Note: the PDK is modified. The flow below ran on IHP SG13G2 with a modified .lib file, in which the cells' delays, pin capacitances and power were randomly rescaled. The results are therefore not those of the original IHP SG13G2. The other PDK files (.lef, .gds, wire RC) are unchanged.

===== src/rtl/uart_host_bridge_if.sv =====
// Host-side byte streams of the UART host bridge: a tx byte stream into the bridge
// and an rx byte stream (with error tag) out of it.
interface uart_host_bridge_if;
  logic [7:0] tx_data;
  logic       tx_valid;
  logic       tx_ready;
  logic [7:0] rx_data;
  logic       rx_err;
  logic       rx_valid;
  logic       rx_ready;

  // master: the host logic producing tx bytes and consuming rx bytes
  modport master (
    output tx_data, tx_valid, rx_ready,
    input  tx_ready, rx_data, rx_err, rx_valid
  );

  // slave: the bridge itself
  modport slave (
    input  tx_data, tx_valid, rx_ready,
    output tx_ready, rx_data, rx_err, rx_valid
  );
endinterface


===== src/rtl/uart_host_bridge.sv =====
// Host initiator for the UART core's CSN/WEN/OEN parallel port: tx stream -> write strobes,
// RXRDY -> read strobes -> rx stream. Optional macro UART_HOST_ERR_DROP_EN discards errored bytes.
module uart_host_bridge #(
  parameter int unsigned TX_SETTLE = 2,
  parameter int unsigned RX_SETTLE = 2
) (
  input  logic                 CLK,
  input  logic                 aresetn,
  uart_host_bridge_if.slave    host,
  output logic                 ovf_sticky,
  input  logic                 ovf_clr,
  output logic [7:0]           err_drop_cnt,
  output logic                 uart_csn,
  output logic                 uart_wen,
  output logic                 uart_oen,
  output logic [7:0]           uart_data_in,
  input  logic [7:0]           uart_data_out,
  input  logic                 uart_txrdy,
  input  logic                 uart_rxrdy,
  input  logic                 uart_parity_err,
  input  logic                 uart_framing_err,
  input  logic                 uart_overflow
);

  typedef enum logic [2:0] {IDLE, WR, WR_HOLD, RD, RD_HOLD} state_t;

  localparam logic       OP_WRITE    = 1'b0;
  localparam logic       OP_READ     = 1'b1;
  localparam logic [7:0] TX_SETTLE_C = 8'(TX_SETTLE);
  localparam logic [7:0] RX_SETTLE_C = 8'(RX_SETTLE);

  state_t     state_reg, state_next;
  logic [7:0] cnt_reg, cnt_next;
  logic       last_op_reg, last_op_next;
  logic       csn_reg, csn_next;
  logic       wen_reg, wen_next;
  logic       oen_reg, oen_next;
  logic [7:0] data_in_reg, data_in_next;
  logic [7:0] rx_data_reg, rx_data_next;
  logic       rx_err_reg, rx_err_next;
  logic       rx_valid_reg, rx_valid_next;
  logic       ovf_reg, ovf_next;

  logic rd_req, wr_req, sel_rd, sel_wr, rd_err;

  assign rd_req = uart_rxrdy & ~rx_valid_reg;
  assign wr_req = host.tx_valid & uart_txrdy;
  // When both want the port, the op that did not go last wins
  assign sel_rd = rd_req & (~wr_req | (last_op_reg == OP_WRITE));
  assign sel_wr = wr_req & (~rd_req | (last_op_reg == OP_READ));
  assign rd_err = uart_parity_err | uart_framing_err;

  assign host.tx_ready = (state_reg == IDLE) & uart_txrdy & sel_wr;
  assign host.rx_data  = rx_data_reg;
  assign host.rx_err   = rx_err_reg;
  assign host.rx_valid = rx_valid_reg;
  assign ovf_sticky    = ovf_reg;
  assign uart_csn      = csn_reg;
  assign uart_wen      = wen_reg;
  assign uart_oen      = oen_reg;
  assign uart_data_in  = data_in_reg;

`ifdef UART_HOST_ERR_DROP_EN
  logic [7:0] drop_cnt_reg, drop_cnt_next;
  assign err_drop_cnt = drop_cnt_reg;
`else
  assign err_drop_cnt = 8'd0;
`endif

  always_comb begin
    state_next    = state_reg;
    cnt_next      = cnt_reg;
    last_op_next  = last_op_reg;
    csn_next      = csn_reg;
    wen_next      = wen_reg;
    oen_next      = oen_reg;
    data_in_next  = data_in_reg;
    rx_data_next  = rx_data_reg;
    rx_err_next   = rx_err_reg;
    rx_valid_next = rx_valid_reg;
`ifdef UART_HOST_ERR_DROP_EN
    drop_cnt_next = drop_cnt_reg;
`endif
    ovf_next      = uart_overflow | (ovf_reg & ~ovf_clr);

    if (rx_valid_reg && host.rx_ready) begin
      rx_valid_next = 1'b0;
    end

    case (state_reg)
      IDLE: begin
        if (sel_rd) begin
          state_next = RD;
          csn_next   = 1'b0;
          oen_next   = 1'b0;
        end else if (sel_wr) begin
          state_next   = WR;
          csn_next     = 1'b0;
          wen_next     = 1'b0;
          data_in_next = host.tx_data;
        end
      end
      WR: begin
        csn_next     = 1'b1;
        wen_next     = 1'b1;
        cnt_next     = TX_SETTLE_C;
        last_op_next = OP_WRITE;
        state_next   = WR_HOLD;
      end
      RD: begin
        csn_next     = 1'b1;
        oen_next     = 1'b1;
        cnt_next     = RX_SETTLE_C;
        last_op_next = OP_READ;
        state_next   = RD_HOLD;
`ifdef UART_HOST_ERR_DROP_EN
        if (rd_err) begin
          if (drop_cnt_reg != 8'hFF) begin
            drop_cnt_next = drop_cnt_reg + 8'd1;
          end
        end else begin
          rx_data_next  = uart_data_out;
          rx_err_next   = 1'b0;
          rx_valid_next = 1'b1;
        end
`else
        rx_data_next  = uart_data_out;
        rx_err_next   = rd_err;
        rx_valid_next = 1'b1;
`endif
      end
      WR_HOLD, RD_HOLD: begin
        // Core ready flags lag the strobe; ignore them until the counter expires
        if (cnt_reg == 8'd0) begin
          state_next = IDLE;
        end else begin
          cnt_next = cnt_reg - 8'd1;
        end
      end
      default: state_next = IDLE;
    endcase
  end

  always_ff @(posedge CLK or negedge aresetn) begin
    if (!aresetn) begin
      state_reg    <= IDLE;
      cnt_reg      <= 8'd0;
      last_op_reg  <= OP_WRITE;
      csn_reg      <= 1'b1;
      wen_reg      <= 1'b1;
      oen_reg      <= 1'b1;
      data_in_reg  <= 8'd0;
      rx_data_reg  <= 8'd0;
      rx_err_reg   <= 1'b0;
      rx_valid_reg <= 1'b0;
      ovf_reg      <= 1'b0;
    end else begin
      state_reg    <= state_next;
      cnt_reg      <= cnt_next;
      last_op_reg  <= last_op_next;
      csn_reg      <= csn_next;
      wen_reg      <= wen_next;
      oen_reg      <= oen_next;
      data_in_reg  <= data_in_next;
      rx_data_reg  <= rx_data_next;
      rx_err_reg   <= rx_err_next;
      rx_valid_reg <= rx_valid_next;
      ovf_reg      <= ovf_next;
    end
  end

`ifdef UART_HOST_ERR_DROP_EN
  always_ff @(posedge CLK or negedge aresetn) begin
    if (!aresetn) begin
      drop_cnt_reg <= 8'd0;
    end else begin
      drop_cnt_reg <= drop_cnt_next;
    end
  end
`endif

endmodule


===== src/flat_wrapper.sv =====
// flat-port wrapper written by rule: the top's interface ports become plain ports
module uart_host_bridge_flat 
#(
  parameter int unsigned TX_SETTLE = 2,
  parameter int unsigned RX_SETTLE = 2
)
  (CLK, aresetn, ovf_sticky, ovf_clr, err_drop_cnt, uart_csn, uart_wen, uart_oen, uart_data_in, uart_data_out, uart_txrdy, uart_rxrdy, uart_parity_err, uart_framing_err, uart_overflow, host_tx_data, host_tx_valid, host_rx_ready, host_tx_ready, host_rx_data, host_rx_err, host_rx_valid);
  uart_host_bridge_if host_i ();
  input  logic CLK;
  input  logic aresetn;
  output logic ovf_sticky;
  input  logic ovf_clr;
  output logic [7:0] err_drop_cnt;
  output logic uart_csn;
  output logic uart_wen;
  output logic uart_oen;
  output logic [7:0] uart_data_in;
  input  logic [7:0] uart_data_out;
  input  logic uart_txrdy;
  input  logic uart_rxrdy;
  input  logic uart_parity_err;
  input  logic uart_framing_err;
  input  logic uart_overflow;
  input wire logic [$bits(host_i.tx_data)-1:0] host_tx_data;
  input wire logic [$bits(host_i.tx_valid)-1:0] host_tx_valid;
  input wire logic [$bits(host_i.rx_ready)-1:0] host_rx_ready;
  output wire logic [$bits(host_i.tx_ready)-1:0] host_tx_ready;
  output wire logic [$bits(host_i.rx_data)-1:0] host_rx_data;
  output wire logic [$bits(host_i.rx_err)-1:0] host_rx_err;
  output wire logic [$bits(host_i.rx_valid)-1:0] host_rx_valid;
  assign host_i.tx_data = host_tx_data;
  assign host_i.tx_valid = host_tx_valid;
  assign host_i.rx_ready = host_rx_ready;
  assign host_tx_ready = host_i.tx_ready;
  assign host_rx_data = host_i.rx_data;
  assign host_rx_err = host_i.rx_err;
  assign host_rx_valid = host_i.rx_valid;
  uart_host_bridge #(.TX_SETTLE(TX_SETTLE), .RX_SETTLE(RX_SETTLE)) u_core (.CLK(CLK), .aresetn(aresetn), .host(host_i), .ovf_sticky(ovf_sticky), .ovf_clr(ovf_clr), .err_drop_cnt(err_drop_cnt), .uart_csn(uart_csn), .uart_wen(uart_wen), .uart_oen(uart_oen), .uart_data_in(uart_data_in), .uart_data_out(uart_data_out), .uart_txrdy(uart_txrdy), .uart_rxrdy(uart_rxrdy), .uart_parity_err(uart_parity_err), .uart_framing_err(uart_framing_err), .uart_overflow(uart_overflow));
endmodule

===== config.mk =====
export PLATFORM = ihp-sg13g2
export DESIGN_NAME = uart_host_bridge_flat
export DESIGN_NICKNAME = d
export VERILOG_FILES = /design/src/rtl/uart_host_bridge_if.sv /design/src/rtl/uart_host_bridge.sv /design/src/flat_wrapper.sv
export SDC_FILE = /design/constraint.sdc
export NUM_CORES = 1
export LEC_CHECK = 0
export ABC_AREA = 1
export BUFFER_PORTS_ARGS = -buffer_cell sg13g2_buf_2
export CAP_MARGIN = 20
export CORE_MARGIN = 20
export CORE_UTILIZATION = 45
export DETAILED_ROUTE_END_ITERATION = 16
export HOLD_SLACK_MARGIN = 0.05
export LIB_FILES = /design/modified/sg13g2_stdcell_typ_1p20V_25C.lib
export MAX_ROUTING_LAYER = Metal4
export PLACE_DENSITY = 0.79
export SLEW_MARGIN = 20
export SYNTH_ARGS = -nofsm -noshare
export SYNTH_HDL_FRONTEND = slang
export SYNTH_SLANG_ARGS = --single-unit

===== constraint.sdc =====
create_clock -name CLK -period 0.8 [get_ports CLK]
set_input_delay 0.04 -clock CLK [delete_from_list [all_inputs] [get_ports CLK]]
set_output_delay 0.04 -clock CLK [all_outputs]
set_load 0.03 [all_outputs]

===== ihp-sg13g2_excerpts/config.mk =====
# Some lines of ihp-sg13g2/config.mk
# A value set with ?= is a default, which the design's own settings replace.
export DONT_USE_CELLS += \
sg13g2_lgcp_1 \
sg13g2_sighold \
sg13g2_slgcp_1 \
sg13g2_dfrbp_2
export IO_PLACER_V ?= Metal2
export IO_PLACER_H ?= Metal3
export MIN_ROUTING_LAYER    ?= Metal2
export MAX_ROUTING_LAYER    ?= Metal5

===== ihp-sg13g2_excerpts/tech.lef =====
# Some lines of ihp-sg13g2/lef/sg13g2_tech.lef
LAYER Metal2
  TYPE ROUTING ;
  DIRECTION VERTICAL ;
  PITCH 0.48 ;
  WIDTH 0.20 ;
END Metal2
LAYER Metal3
  TYPE ROUTING ;
  DIRECTION HORIZONTAL ;
  PITCH 0.42 ;
  WIDTH 0.20 ;
END Metal3
LAYER Metal4
  TYPE ROUTING ;
  DIRECTION VERTICAL ;
  PITCH 0.48 ;
  WIDTH 0.20 ;
END Metal4
LAYER Metal5
  TYPE ROUTING ;
  DIRECTION HORIZONTAL ;
  PITCH 0.42 ;
  WIDTH 0.20 ;
END Metal5
# Some lines of ihp-sg13g2/lef/sg13g2_stdcell.lef
SITE CoreSite
  CLASS CORE ;
  SIZE 0.48 BY 3.78 ;
END CoreSite

===== ihp-sg13g2_excerpts/setRC.tcl =====
# Some lines of ihp-sg13g2/setRC.tcl
# kohm/um and pF/um, for estimates until the routed wires are extracted.
set_layer_rc -layer Metal2 -resistance 2.53519E-03 -capacitance 1.69121E-04
set_layer_rc -layer Metal3 -resistance 1.54329E-03 -capacitance 1.82832E-04
set_layer_rc -layer Metal4 -resistance 6.31424E-04 -capacitance 1.66454E-04
set_layer_rc -layer Metal5 -resistance 6.84051E-04 -capacitance 8.57431E-05
set_wire_rc -signal -resistance 2.07259E-03 -capacitance 1.73072E-04
set_wire_rc -clock -resistance 2.48603E-03 -capacitance 1.44812E-04

===== ihp-sg13g2_excerpts/modified/cells.lib =====
/* Modified .lib (not the original IHP SG13G2 values) */
/* Excerpt of the modified library that the flow read. Cells: for some kinds of gate, the type with
   the most total area after synthesis of the first run. It also covers part of the worst setup path
   after synthesis of the first run. Some of that path's arcs have their delay table, with only the
   index points near the path's slews and loads. Where several tables fit an arc's edges, the
   slowest sets its delay; tables that set no delay on this path are left out. Further tables are
   examples, with their first few index points only. Other cells, attributes and tables are omitted.
   */
/* /design/modified/sg13g2_stdcell_typ_1p20V_25C.lib (modified) */
library (sg13g2_stdcell_typ_1p20V_25C) {
  delay_model : table_lookup;
  capacitive_load_unit (1,pf);
  leakage_power_unit : "1pW";
  time_unit : "1ns";
  voltage_unit : "1V";
  nom_voltage : 1.2;
  power_lut_template (POWER_7x7ds1) {
    variable_1 : input_transition_time;
    variable_2 : total_output_net_capacitance;
  }
  lu_table_template (TIMING_DELAY_7x7ds1) {
    variable_1 : input_net_transition;
    variable_2 : total_output_net_capacitance;
  }
  power_lut_template (passive_POWER_7x1ds1) {
    variable_1 : input_transition_time;
  }
  cell (sg13g2_a21o_1) {
    area : 12.7008;
    cell_leakage_power : 199.453;
    pin (X) {
      direction : "output";
      function : "((A1*A2)+B1)";
      timing () {
        related_pin : "A1";
        timing_sense : positive_unate;
        timing_type : combinational;
        cell_rise (TIMING_DELAY_7x7ds1) {
          index_1 ("0.0186, 0.0966");
          index_2 ("0.001, 0.0234, 0.039");
          values ( \
            "0.079961, 0.149945, 0.193518", \
            "0.115477, 0.185584, 0.229136" \
          );
        }
      }
    }
    pin (A1) {
      direction : "input";
      capacitance : 0.0032611;
    }
    pin (A2) {
      direction : "input";
      capacitance : 0.00336881;
    }
    pin (B1) {
      direction : "input";
      capacitance : 0.00315796;
    }
  }
  cell (sg13g2_buf_1) {
    area : 7.2576;
    cell_leakage_power : 123.555;
    pin (X) {
      direction : "output";
      function : "A";
    }
    pin (A) {
      direction : "input";
      capacitance : 0.00199178;
    }
  }
  cell (sg13g2_buf_4) {
    area : 14.5152;
    pin (X) {
      direction : "output";
      function : "A";
      timing () {
        related_pin : "A";
        timing_sense : positive_unate;
        timing_type : combinational;
        cell_rise (TIMING_DELAY_7x7ds1) {
          index_1 ("0.0186, 0.0966");
          index_2 ("0.001, 0.0936");
          values ( \
            "0.0496039, 0.10253", \
            "0.0787934, 0.132548" \
          );
        }
      }
    }
    pin (A) {
      direction : "input";
      capacitance : 0.00325789;
    }
  }
  cell (sg13g2_dfrbpq_1) {
    area : 48.9888;
    cell_leakage_power : 505.411;
    pin (Q) {
      direction : "output";
      function : "IQ";
      timing () {
        related_pin : "CLK";
        timing_sense : non_unate;
        timing_type : rising_edge;
        cell_fall (TIMING_DELAY_7x7ds1) {
          index_1 ("0.0186, 0.0966");
          index_2 ("0.001, 0.0234");
          values ( \
            "0.0894853, 0.121288", \
            "0.111299, 0.143175" \
          );
        }
      }
    }
    pin (CLK) {
      direction : "input";
      capacitance : 0.00274198;
      internal_power () {
        rise_power (passive_POWER_7x1ds1) {
          index_1 ("0.0186, 0.0966");
          values ( \
            "0.00883744, 0.0085284" \
          );
        }
      }
    }
    pin (D) {
      direction : "input";
      capacitance : 0.00140542;
    }
    pin (RESET_B) {
      direction : "input";
      capacitance : 0.00503579;
    }
    ff (IQ,IQN) {
      clear : "RESET_B'";
      clocked_on : "CLK";
      next_state : "D";
    }
  }
  cell (sg13g2_inv_1) {
    area : 5.4432;
    cell_leakage_power : 71.1936;
    pin (Y) {
      direction : "output";
      function : "!(A)";
      timing () {
        related_pin : "A";
        timing_sense : negative_unate;
        timing_type : combinational;
        cell_rise (TIMING_DELAY_7x7ds1) {
          index_1 ("0.0186, 0.0966");
          index_2 ("0.001, 0.0234");
          values ( \
            "0.0164518, 0.0679175", \
            "0.0318667, 0.101903" \
          );
        }
      }
    }
    pin (A) {
      direction : "input";
      capacitance : 0.00298215;
    }
  }
  cell (sg13g2_mux2_1) {
    area : 18.144;
    cell_leakage_power : 300.534;
    pin (X) {
      direction : "output";
      function : "(!S*A0)+(S*A1)";
      timing () {
        related_pin : "S";
        timing_sense : negative_unate;
        timing_type : combinational;
        when : "(A0 * !A1)";
        cell_fall (TIMING_DELAY_7x7ds1) {
          index_1 ("0.0186, 0.0966");
          index_2 ("0.001, 0.0234");
          values ( \
            "0.0831642, 0.12281", \
            "0.103195, 0.142798" \
          );
        }
      }
      internal_power () {
        related_pin : "S";
        rise_power (POWER_7x7ds1) {
          index_1 ("0.0186, 0.0966, 0.174");
          index_2 ("0.001, 0.0234, 0.039");
          values ( \
            "0.00744295, 0.00775504, 0.00777759", \
            "0.00736805, 0.00766432, 0.00771221", \
            "0.00734247, 0.00758068, 0.00763119" \
          );
        }
      }
    }
    pin (A0) {
      direction : "input";
      capacitance : 0.00289177;
    }
    pin (A1) {
      direction : "input";
      capacitance : 0.00299999;
    }
    pin (S) {
      direction : "input";
      capacitance : 0.00525232;
    }
  }
  cell (sg13g2_nand2_1) {
    area : 7.2576;
    cell_leakage_power : 118.619;
    pin (Y) {
      direction : "output";
      function : "!(A*B)";
      internal_power () {
        related_pin : "B";
        rise_power (POWER_7x7ds1) {
          index_1 ("0.0186, 0.0966, 0.174");
          index_2 ("0.001, 0.0234, 0.039");
          values ( \
            "0.000978257, 0.00105225, 0.00103987", \
            "0.000901751, 0.000983979, 0.000986585", \
            "0.000960095, 0.000953052, 0.000971662" \
          );
        }
      }
    }
    pin (A) {
      direction : "input";
      capacitance : 0.00251076;
    }
    pin (B) {
      direction : "input";
      capacitance : 0.00259096;
    }
  }
  cell (sg13g2_nand2_2) {
    area : 10.8864;
    pin (Y) {
      direction : "output";
      function : "!(A*B)";
      timing () {
        related_pin : "B";
        timing_sense : negative_unate;
        timing_type : combinational;
        cell_fall (TIMING_DELAY_7x7ds1) {
          index_1 ("0.0186, 0.0966");
          index_2 ("0.001, 0.0468, 0.078");
          values ( \
            "0.0248195, 0.0985569, 0.147761", \
            "0.0424431, 0.125913, 0.175647" \
          );
        }
      }
    }
    pin (A) {
      direction : "input";
      capacitance : 0.00486471;
    }
    pin (B) {
      direction : "input";
      capacitance : 0.00497042;
    }
  }
  cell (sg13g2_nor2_2) {
    area : 10.8864;
    cell_leakage_power : 144.299;
    pin (Y) {
      direction : "output";
      function : "!(A+B)";
      timing () {
        related_pin : "B";
        timing_sense : negative_unate;
        timing_type : combinational;
        cell_rise (TIMING_DELAY_7x7ds1) {
          index_1 ("0.0186, 0.0966");
          index_2 ("0.001, 0.0234");
          values ( \
            "0.0282654, 0.0903787", \
            "0.0469423, 0.12125" \
          );
        }
      }
    }
    pin (A) {
      direction : "input";
      capacitance : 0.00591939;
    }
    pin (B) {
      direction : "input";
      capacitance : 0.00571641;
    }
  }
  cell (sg13g2_o21ai_1) {
    area : 9.072;
    cell_leakage_power : 210.222;
    pin (Y) {
      direction : "output";
      function : "!((A1+A2)*B1)";
      timing () {
        related_pin : "A1";
        timing_sense : negative_unate;
        timing_type : combinational;
        cell_rise (TIMING_DELAY_7x7ds1) {
          index_1 ("0.0186, 0.0966");
          index_2 ("0.001, 0.0234");
          values ( \
            "0.0387681, 0.129704", \
            "0.055302, 0.148499" \
          );
        }
      }
    }
    pin (A1) {
      direction : "input";
      capacitance : 0.00296696;
    }
    pin (A2) {
      direction : "input";
      capacitance : 0.00293973;
    }
    pin (B1) {
      direction : "input";
      capacitance : 0.00282447;
    }
  }
  cell (sg13g2_tielo) {
    area : 7.2576;
    cell_leakage_power : 56.691;
    pin (L_LO) {
      direction : "output";
      function : "0";
    }
  }
  cell (sg13g2_xnor2_1) {
    area : 14.5152;
    cell_leakage_power : 292.15;
    pin (Y) {
      direction : "output";
      function : "!(A^B)";
      timing () {
        related_pin : "A";
        timing_sense : non_unate;
        timing_type : combinational;
        cell_rise (TIMING_DELAY_7x7ds1) {
          index_1 ("0.0186, 0.0966");
          index_2 ("0.001, 0.0234");
          values ( \
            "0.0516763, 0.177094", \
            "0.0778409, 0.207654" \
          );
        }
      }
    }
    pin (A) {
      direction : "input";
      capacitance : 0.00624019;
    }
    pin (B) {
      direction : "input";
      capacitance : 0.00564802;
    }
  }
}

# results with the modified .lib
# [Cells and area after synthesis of the first run, for the excerpt's cell types]
[synth_cell_usage] cell_type="dfrbpq_1" n=34 total_area_um2=1665.6
[synth_cell_usage] cell_type="mux2_1" n=16 total_area_um2=290.3
[synth_cell_usage] cell_type="nand2_1" n=25 total_area_um2=181.4
[synth_cell_usage] cell_type="o21ai_1" n=20 total_area_um2=181.4
[synth_cell_usage] cell_type="inv_1" n=28 total_area_um2=152.4
[synth_cell_usage] cell_type="buf_1" n=8 total_area_um2=58.1
[synth_cell_usage] cell_type="nor2_2" n=4 total_area_um2=43.5
[synth_cell_usage] cell_type="nand2_2" n=3 total_area_um2=32.7
[synth_cell_usage] cell_type="a21o_1" n=2 total_area_um2=25.4
[synth_cell_usage] cell_type="buf_4" n=1 total_area_um2=14.5
[synth_cell_usage] cell_type="xnor2_1" n=1 total_area_um2=14.5
[synth_cell_usage] cell_type="tielo" n=1 total_area_um2=7.3
[synth_cell_usage] cell_type="other types (6)" n=13 total_area_um2=125.2
[synth_cell_usage] cell_type="all cells" n=156 total_area_um2=2792.4

# [Worst setup path after synthesis of the first run, arc by arc]
# No wires, ideal clock.
[synth_path_start] path_type="register -> register" launch_clock_arrival_ns=0.0000
[synth_arcs] cell_type="dfrbpq_1" arc="CLK->Q" edges="rise->fall" input_slew_ns=0.0000 load_pF=0.0114 cell_delay_ns=0.0990 out_arrival_ns=0.0990
[synth_arcs] cell_type="inv_1" arc="A->Y" edges="fall->rise" input_slew_ns=0.0257 load_pF=0.0082 cell_delay_ns=0.0350 out_arrival_ns=0.1340
[synth_arcs] cell_type="nand2_2" arc="B->Y" edges="rise->fall" input_slew_ns=0.0339 load_pF=0.0137 cell_delay_ns=0.0493 out_arrival_ns=0.1833
[synth_arcs] cell_type="nor2_2" arc="B->Y" edges="fall->rise" input_slew_ns=0.0404 load_pF=0.0056 cell_delay_ns=0.0469 out_arrival_ns=0.2302
[synth_arcs] cell_type="inv_1" arc="A->Y" edges="rise->fall" input_slew_ns=0.0408 load_pF=0.0172 cell_delay_ns=0.0550 out_arrival_ns=0.2852
[synth_arcs] cell_type="nor2_2" arc="B->Y" edges="fall->rise" input_slew_ns=0.0490 load_pF=0.0034 cell_delay_ns=0.0427 out_arrival_ns=0.3280
[synth_arcs] cell_type="buf_4" arc="A->X" edges="rise->rise" input_slew_ns=0.0346 load_pF=0.0724 cell_delay_ns=0.0965 out_arrival_ns=0.4245
[synth_arcs] cell_type="mux2_1" arc="S->X" edges="rise->fall" input_slew_ns=0.0610 load_pF=0.0014 cell_delay_ns=0.0948 out_arrival_ns=0.5193
[synth_capture] t_arrival_ns=0.5193 required_ns=0.7319 path_slack_ns=0.2127

# results with the modified .lib
==> results of run 1 <==
Yosys cell counts:
library cell	number	area (um2)
mux2_1	16	290
nand2_2	3	32.7
buf_4	1	14.5
tielo	1	7.26
nor2_1	3	21.8
nor2_2	4	43.5
nand4_1	2	21.8
inv_2	1	7.26
nand2_1	25	181
o21ai_1	20	181
a21o_1	2	25.4
mux2_2	1	20.0
buf_2	1	9.07
dfrbpq_1	34	1670
xnor2_1	1	14.5
inv_1	28	152
buf_1	8	58.1
nand3_1	5	45.4
worst paths after layout:
kind / startpoint / to / slack (ns) / depth (start not counted)
min in group asynchronous: aresetn / u_core.cnt_reg[5] / 0.28 / 2
worst max-delay path: u_core.state_reg[2] / host_tx_ready / 0.06 / 7
worst min-delay path: ovf_clr / u_core.ovf_sticky / 0.07 / 3
worst max register to register: u_core.state_reg[2] / u_core.uart_data_in[1] / 0.16 / 7
max in group asynchronous: aresetn / u_core.host.rx_data[7] / 0.33 / 3
worst min register to register: u_core.uart_wen / u_core.uart_wen / 0.16 / 2
through the flow:
step           util (%)  cells
2_1_floorplan         -    163
3_3_place_gp       55.1    209
3_5_place_dp       55.1    209
4_1_cts            63.7    245
5_1_grt            63.8    245
6_report           63.8    245
what timing repair did:
action / CTS / global route
resized for setup: 0 / 2
hold endpoints to repair: 21 / 0
hold buffers: 21 / 0
endpoints found under the setup margin: 0 / 1
logic make-up after synthesis:
group | synth area share (%)
buffers and inverters | 8.64
other | 0.260
DFF | 59.6
and+or+nand+nor | 12.4
muxes | 11.1
AOI/OAI and AO/OA | 7.41
xor gates and xnor gates | 0.520
cell type report:
type	instances	area, um2
fill	294	2140
sequential	34	1670
multi-input combinational	82	878
timing repair buffer	77	846
inverter	29	161
clock buffer	9	131
tie	8	58.1
clock inverter	6	32.7
layer usage:
| metal | track usage, % | wire [um] | vias to the layer above |
|---|---|---|---|
| Metal1 | - | - | 678 |
| Metal5 | - | 0 | - |
| Metal2 | 14.0 | 2870 | 522 |
| Metal3 | 9.10 | 2380 | 19 |
| Metal4 | 0.273 | 135 | 0 |
worst max-delay path, cell delays in order, from the launching register on:
cell	delay [ns]
dfrbpq_1	0.11
inv_1	0.04
nand2_2	0.06
nor2_2	0.06
inv_2	0.05
nor2_2	0.06
buf_4	0.09
buf_2	0.08
layout by cell type (no fill, tap or decap):
cell | synthesis | routed
a21o_1 | 2 | 2
inv_2 | 1 | 2
dfrbpq_1 | 34 | 34
nand4_1 | 2 | 2
inv_1 | 28 | 33
nor2_2 | 4 | 4
nand2_1 | 25 | 25
buf_2 | 1 | 49
nand2_2 | 3 | 3
tielo | 1 | 8
mux2_1 | 16 | 16
dlygate4sd3_1 | 0 | 21
xnor2_1 | 1 | 1
o21ai_1 | 20 | 20
buf_4 | 1 | 10
nand3_1 | 5 | 5
mux2_2 | 1 | 1
nor2_1 | 3 | 3
buf_1 | 8 | 6
power by group through the flow:
stage / Sequential [mW] / Combinational, mW / Clock [mW]
2_1_floorplan: 3.34 / 1.05 / 0
3_3_place_gp: 2.96 / 2.13 / 0
3_5_place_dp: 2.97 / 2.16 / 0
4_1_cts: 2.96 / 2.23 / 0.825
5_1_grt: 3.03 / 2.47 / 0.910
6_report: 2.96 / 2.24 / 0.792
==> impl_metrics.tcl, run 1 <==
set metrics [dict create \
    status "complete, no violations" \
    ios 57 \
    ys_warn_count 1 \
    clock_skew_ns 0.00330 \
    antenna_cells 0 \
    postSynthCellCount 156 \
    period_needed_ns 0.738 \
    hold_violations 0 \
    endpoint_kind "primary output" \
    dr_total_vias 1219 \
    nets 267 \
    power_frac_comb_pct 37.4 \
    die_w_um 119 \
    first_iter_violations 64 \
    syn-cell-area_um2 2790 \
    vias_per_cell 4.98 \
    antenna_found_initial 0 \
    final_area_um2 3770 \
    crit_fanout 8 \
    peakVddDrop_mv 10.2 \
    io_buffers 48 \
    hold_ws_ns 0.0714 \
    p_int_mw 3.90 \
    tns_ns 0 \
    required_ns 0.76 \
    cts_setup_buffers 0 \
    cts_tree "built" \
    placed_area_um2 3260 \
    clk_latency_ns 0.14 \
    p_total_mw 5.99 \
    place_ws_ns 0.138 \
    crit_arrival_ns 0.70 \
    grt_max_degree 9 \
    dieArea_um2 14100 \
    switchingPower_mw 2.08 \
    slew_violations 0 \
    grt_pass1_vias 1328 \
    root_buffer "buf_4" \
    dpl.hpwl_mm 4.00 \
    p_leak_nw 166 \
    cts_buffers 9 \
    cap_violations 0 \
    core-area_um2 5910 \
    fin_ws_ns 0.0623 \
    grt_pass1_wl_mm 8.40 \
    drive_gt1_share_pct 28.2 \
    max-slew-margin-rel_pct 93.9 \
    cp-start-kind "flop" \
    area_growth_pct 35.1 \
    drtPass1Iterations 4 \
    cts_sinks 34 \
    track_usage_pct 7.94 \
    p_clk_share_pct 13.2 \
    n_tap_cell 0 \
    drc_errors 0 \
    h-tree-depth 3 \
    setup_viol 0 \
    rows 20 \
    fp.dieH_um 119 \
    start_util_pct 47.2 \
    max_freq_mhz 1360 \
    wl_per_cell_um 22.0 \
    clk_pin_slew_ns 0.03 \
    period_share_pct 92.2 \
    ys_types 18 \
    worst_pin_slew_ns 0.153 \
    ant_nets 0 \
    ys_ff_latch 34 \
    power_per_cell_area_nw_per_um2 1590 \
    pwr-share-seq_pct 49.4 \
    yosysSeqAreaShare_pct 59.6 \
    place_congestion 0.704 \
    worstHoldPathType "primary input to flop" \
    critPathKind "flop to primary output" \
    routed_wl_mm 5.39 \
    clockBufferDepth 2 \
    syn_area_per_cell_um2 17.9 \
    switching_share_pct 34.8 \
    globalRouteOverflowTotal 0 \
    fanout_violations 0 \
]
Power figures use the tool's default switching activity.
==> run 2, diff against run 1 <==
--- a/constraint.sdc
+++ b/constraint.sdc
@@ -3,2 +3,2 @@
 set_output_delay 0.04 -clock CLK [all_outputs]
-set_load 0.03 [all_outputs]
+set_load 0.01 [all_outputs]
# results with the modified .lib
==> run 2 against run 1 <==
  * Clock skew decreased by 0.00068 ns
  * Critical path depth unchanged
  * Register-to-register slack got worse by 0.02 ns
  * Clock power increased by 2.8%
  * Flip-flop and latch count unchanged
  * Maximum frequency decreased by 0.26%
  * Critical path type unchanged
  * Critical endpoint unchanged
==> impl_metrics.tcl, run 2 (synthesis results as in run 1) <==
set metrics [dict create \
    drtPass1Iterations 4 \
    period_needed_ns 0.740 \
    worst_pin_slew_ns 0.156 \
    period_share_pct 92.5 \
    max-slew-margin-rel_pct 93.8 \
    first_iter_violations 57 \
    clk_pin_slew_ns 0.03 \
    cp-start-kind "flop" \
    cap_violations 0 \
    n_tap_cell 0 \
    critPathKind "flop to primary output" \
    globalRouteOverflowTotal 0 \
    antenna_found_initial 0 \
    cp_cell_sequence "inv_1 > nand2_2 > nor2_2 > inv_1 > nor2_2 > buf_4 > buf_2" \
    crit_path_top_delay_cell "dfrbpq_1" \
    grt_max_degree 9 \
    area_growth_pct 35.0 \
    ant_nets 0 \
    antenna_cells 0 \
    cts_setup_buffers 0 \
    peakVddDrop_mv 10.4 \
    status "complete, no violations" \
    endpoint_kind "primary output" \
    wl_metal4_um 76 \
    final_cell_mix "buf_2 (49), inv_1 (34), dfrbpq_1 (34), nand2_1 (25), dlygate4sd3_1 (21)" \
    grt_pass1_wl_mm 8.49 \
    dr_total_vias 1203 \
    crit_arrival_ns 0.70 \
    r2r-end "u_core.uart_data_in[1]" \
    ios 57 \
    cts_buffers 9 \
    start_util_pct 47.2 \
    worstHoldPathType "primary input to flop" \
    vias_per_cell 4.91 \
    startpoint "u_core.state_reg[2]" \
    fp.dieH_um 119 \
    final_common_cell "buf_2" \
    min_path_cells 3 \
    grt_pass1_vias 1268 \
    core-area_um2 5910 \
    track_usage_pct 8.07 \
    metal2Wirelength_mm 3.04 \
    clock_skew_ns 0.00262 \
    h-tree-depth 3 \
    dp.cells 209 \
    tns_ns 0 \
    drive_gt1_share_pct 27.8 \
    regToRegStartpoint "u_core.state_reg[2]" \
    io_buffers 48 \
    dieArea_um2 14100 \
    r2r_slack_ns 0.14 \
    nets 267 \
    routed_wl_mm 5.50 \
    die_w_um 119 \
    place_congestion 0.703 \
    drc_errors 0 \
    required_ns 0.76 \
    p_leak_nw 166 \
    whs_endpoint "u_core.ovf_sticky" \
    power_per_cell_area_nw_per_um2 1490 \
    path_delay_family "buffers and inverters" \
    instances_no_fill 245 \
    hold_violations 0 \
    rows 20 \
    fanout_violations 0 \
    max_freq_mhz 1350 \
    dr_wl_metal3_mm 2.38 \
    path_buf_inv 4 \
    wl_per_cell_um 22.5 \
    fillCellCount 289 \
    clockBufferDepth 2 \
    cts_tree "built" \
    rsz0062_at_grt "false" \
    clk_latency_ns 0.14 \
    cts_sinks 34 \
    root_buffer "buf_4" \
    crit_fanout 8 \
    rr_worst_depth 7 \
    dpl.hpwl_mm 3.99 \
    slowest_delay_ns 0.11 \
    setup_viol 0 \
    worstHoldStart "ovf_clr" \
    slew_violations 0 \
]
run 2: where the power goes:
part           internal [mW]  total, mW  switching [mW]
Combinational          0.787       1.84            1.05
Clock                  0.410      0.814           0.405
Sequential              2.69       2.96           0.265
run 2: worst max path at each step:
| stage | slack [ns] | cells after the start | endpoint |
|---|---|---|---|
| floorplan | 0.23 | 7 | u_core.uart_data_in[0] |
| global placement | 0.16 | 7 | u_core.uart_data_in[6] |
| detailed placement | 0.14 | 7 | u_core.uart_data_in[1] |
| CTS | 0.04 | 7 | host_tx_ready |
| global route | 0.004 | 7 | host_tx_ready |
| finish | 0.06 | 7 | host_tx_ready |
run 2: area by class of cell:
class                           count  area, um2  area share [%]
Clock inverter                      6       32.7           0.866
Clock buffer                        9        131            3.46
Timing Repair Buffer               77        846            22.4
Multi-Input combinational cell     82        878            23.3
Inverter                           29        160            4.23
Sequential cell                    34       1670            44.2
Tie cell                            8       58.1            1.54
run 2: routing by layer:
metal	GRT usage, %	part of all wire (%)
Metal2	15.1	55
Metal3	8.82	43
Metal4	0	1.4
Metal5	-	0
run 2: timing repair:
item | in CTS | in global routing
hold endpoints to repair | 21 | 0
setup endpoints to repair | 0 | 1
hold buffers | 21 | 0
gates resized for setup | 0 | 1
run 2: worst reg2reg max path: stages (launching register included):
cell	delay, ns
dfrbpq_1	0.11
inv_1	0.04
nand2_2	0.06
nor2_2	0.05
inv_1	0.07
nor2_2	0.07
buf_4	0.09
mux2_1	0.10
run 2: through the flow:
step / area, um2 / utilization, % / total power, mW / hold slack (ns) / setup slack [ns]
after floorplan: 2840 / - / 4.00 / 0.0813 / 0.228
after global placement: 3260 / 55.1 / 4.68 / 0.127 / 0.165
after detailed placement: 3260 / 55.1 / 4.72 / 0.130 / 0.135
after CTS: 3760 / 63.7 / 5.63 / 0.0700 / 0.0366
after global routing: 3770 / 63.7 / 6.01 / 0.0692 / 0.00435
final: 3770 / 63.7 / 5.61 / 0.0718 / 0.0604
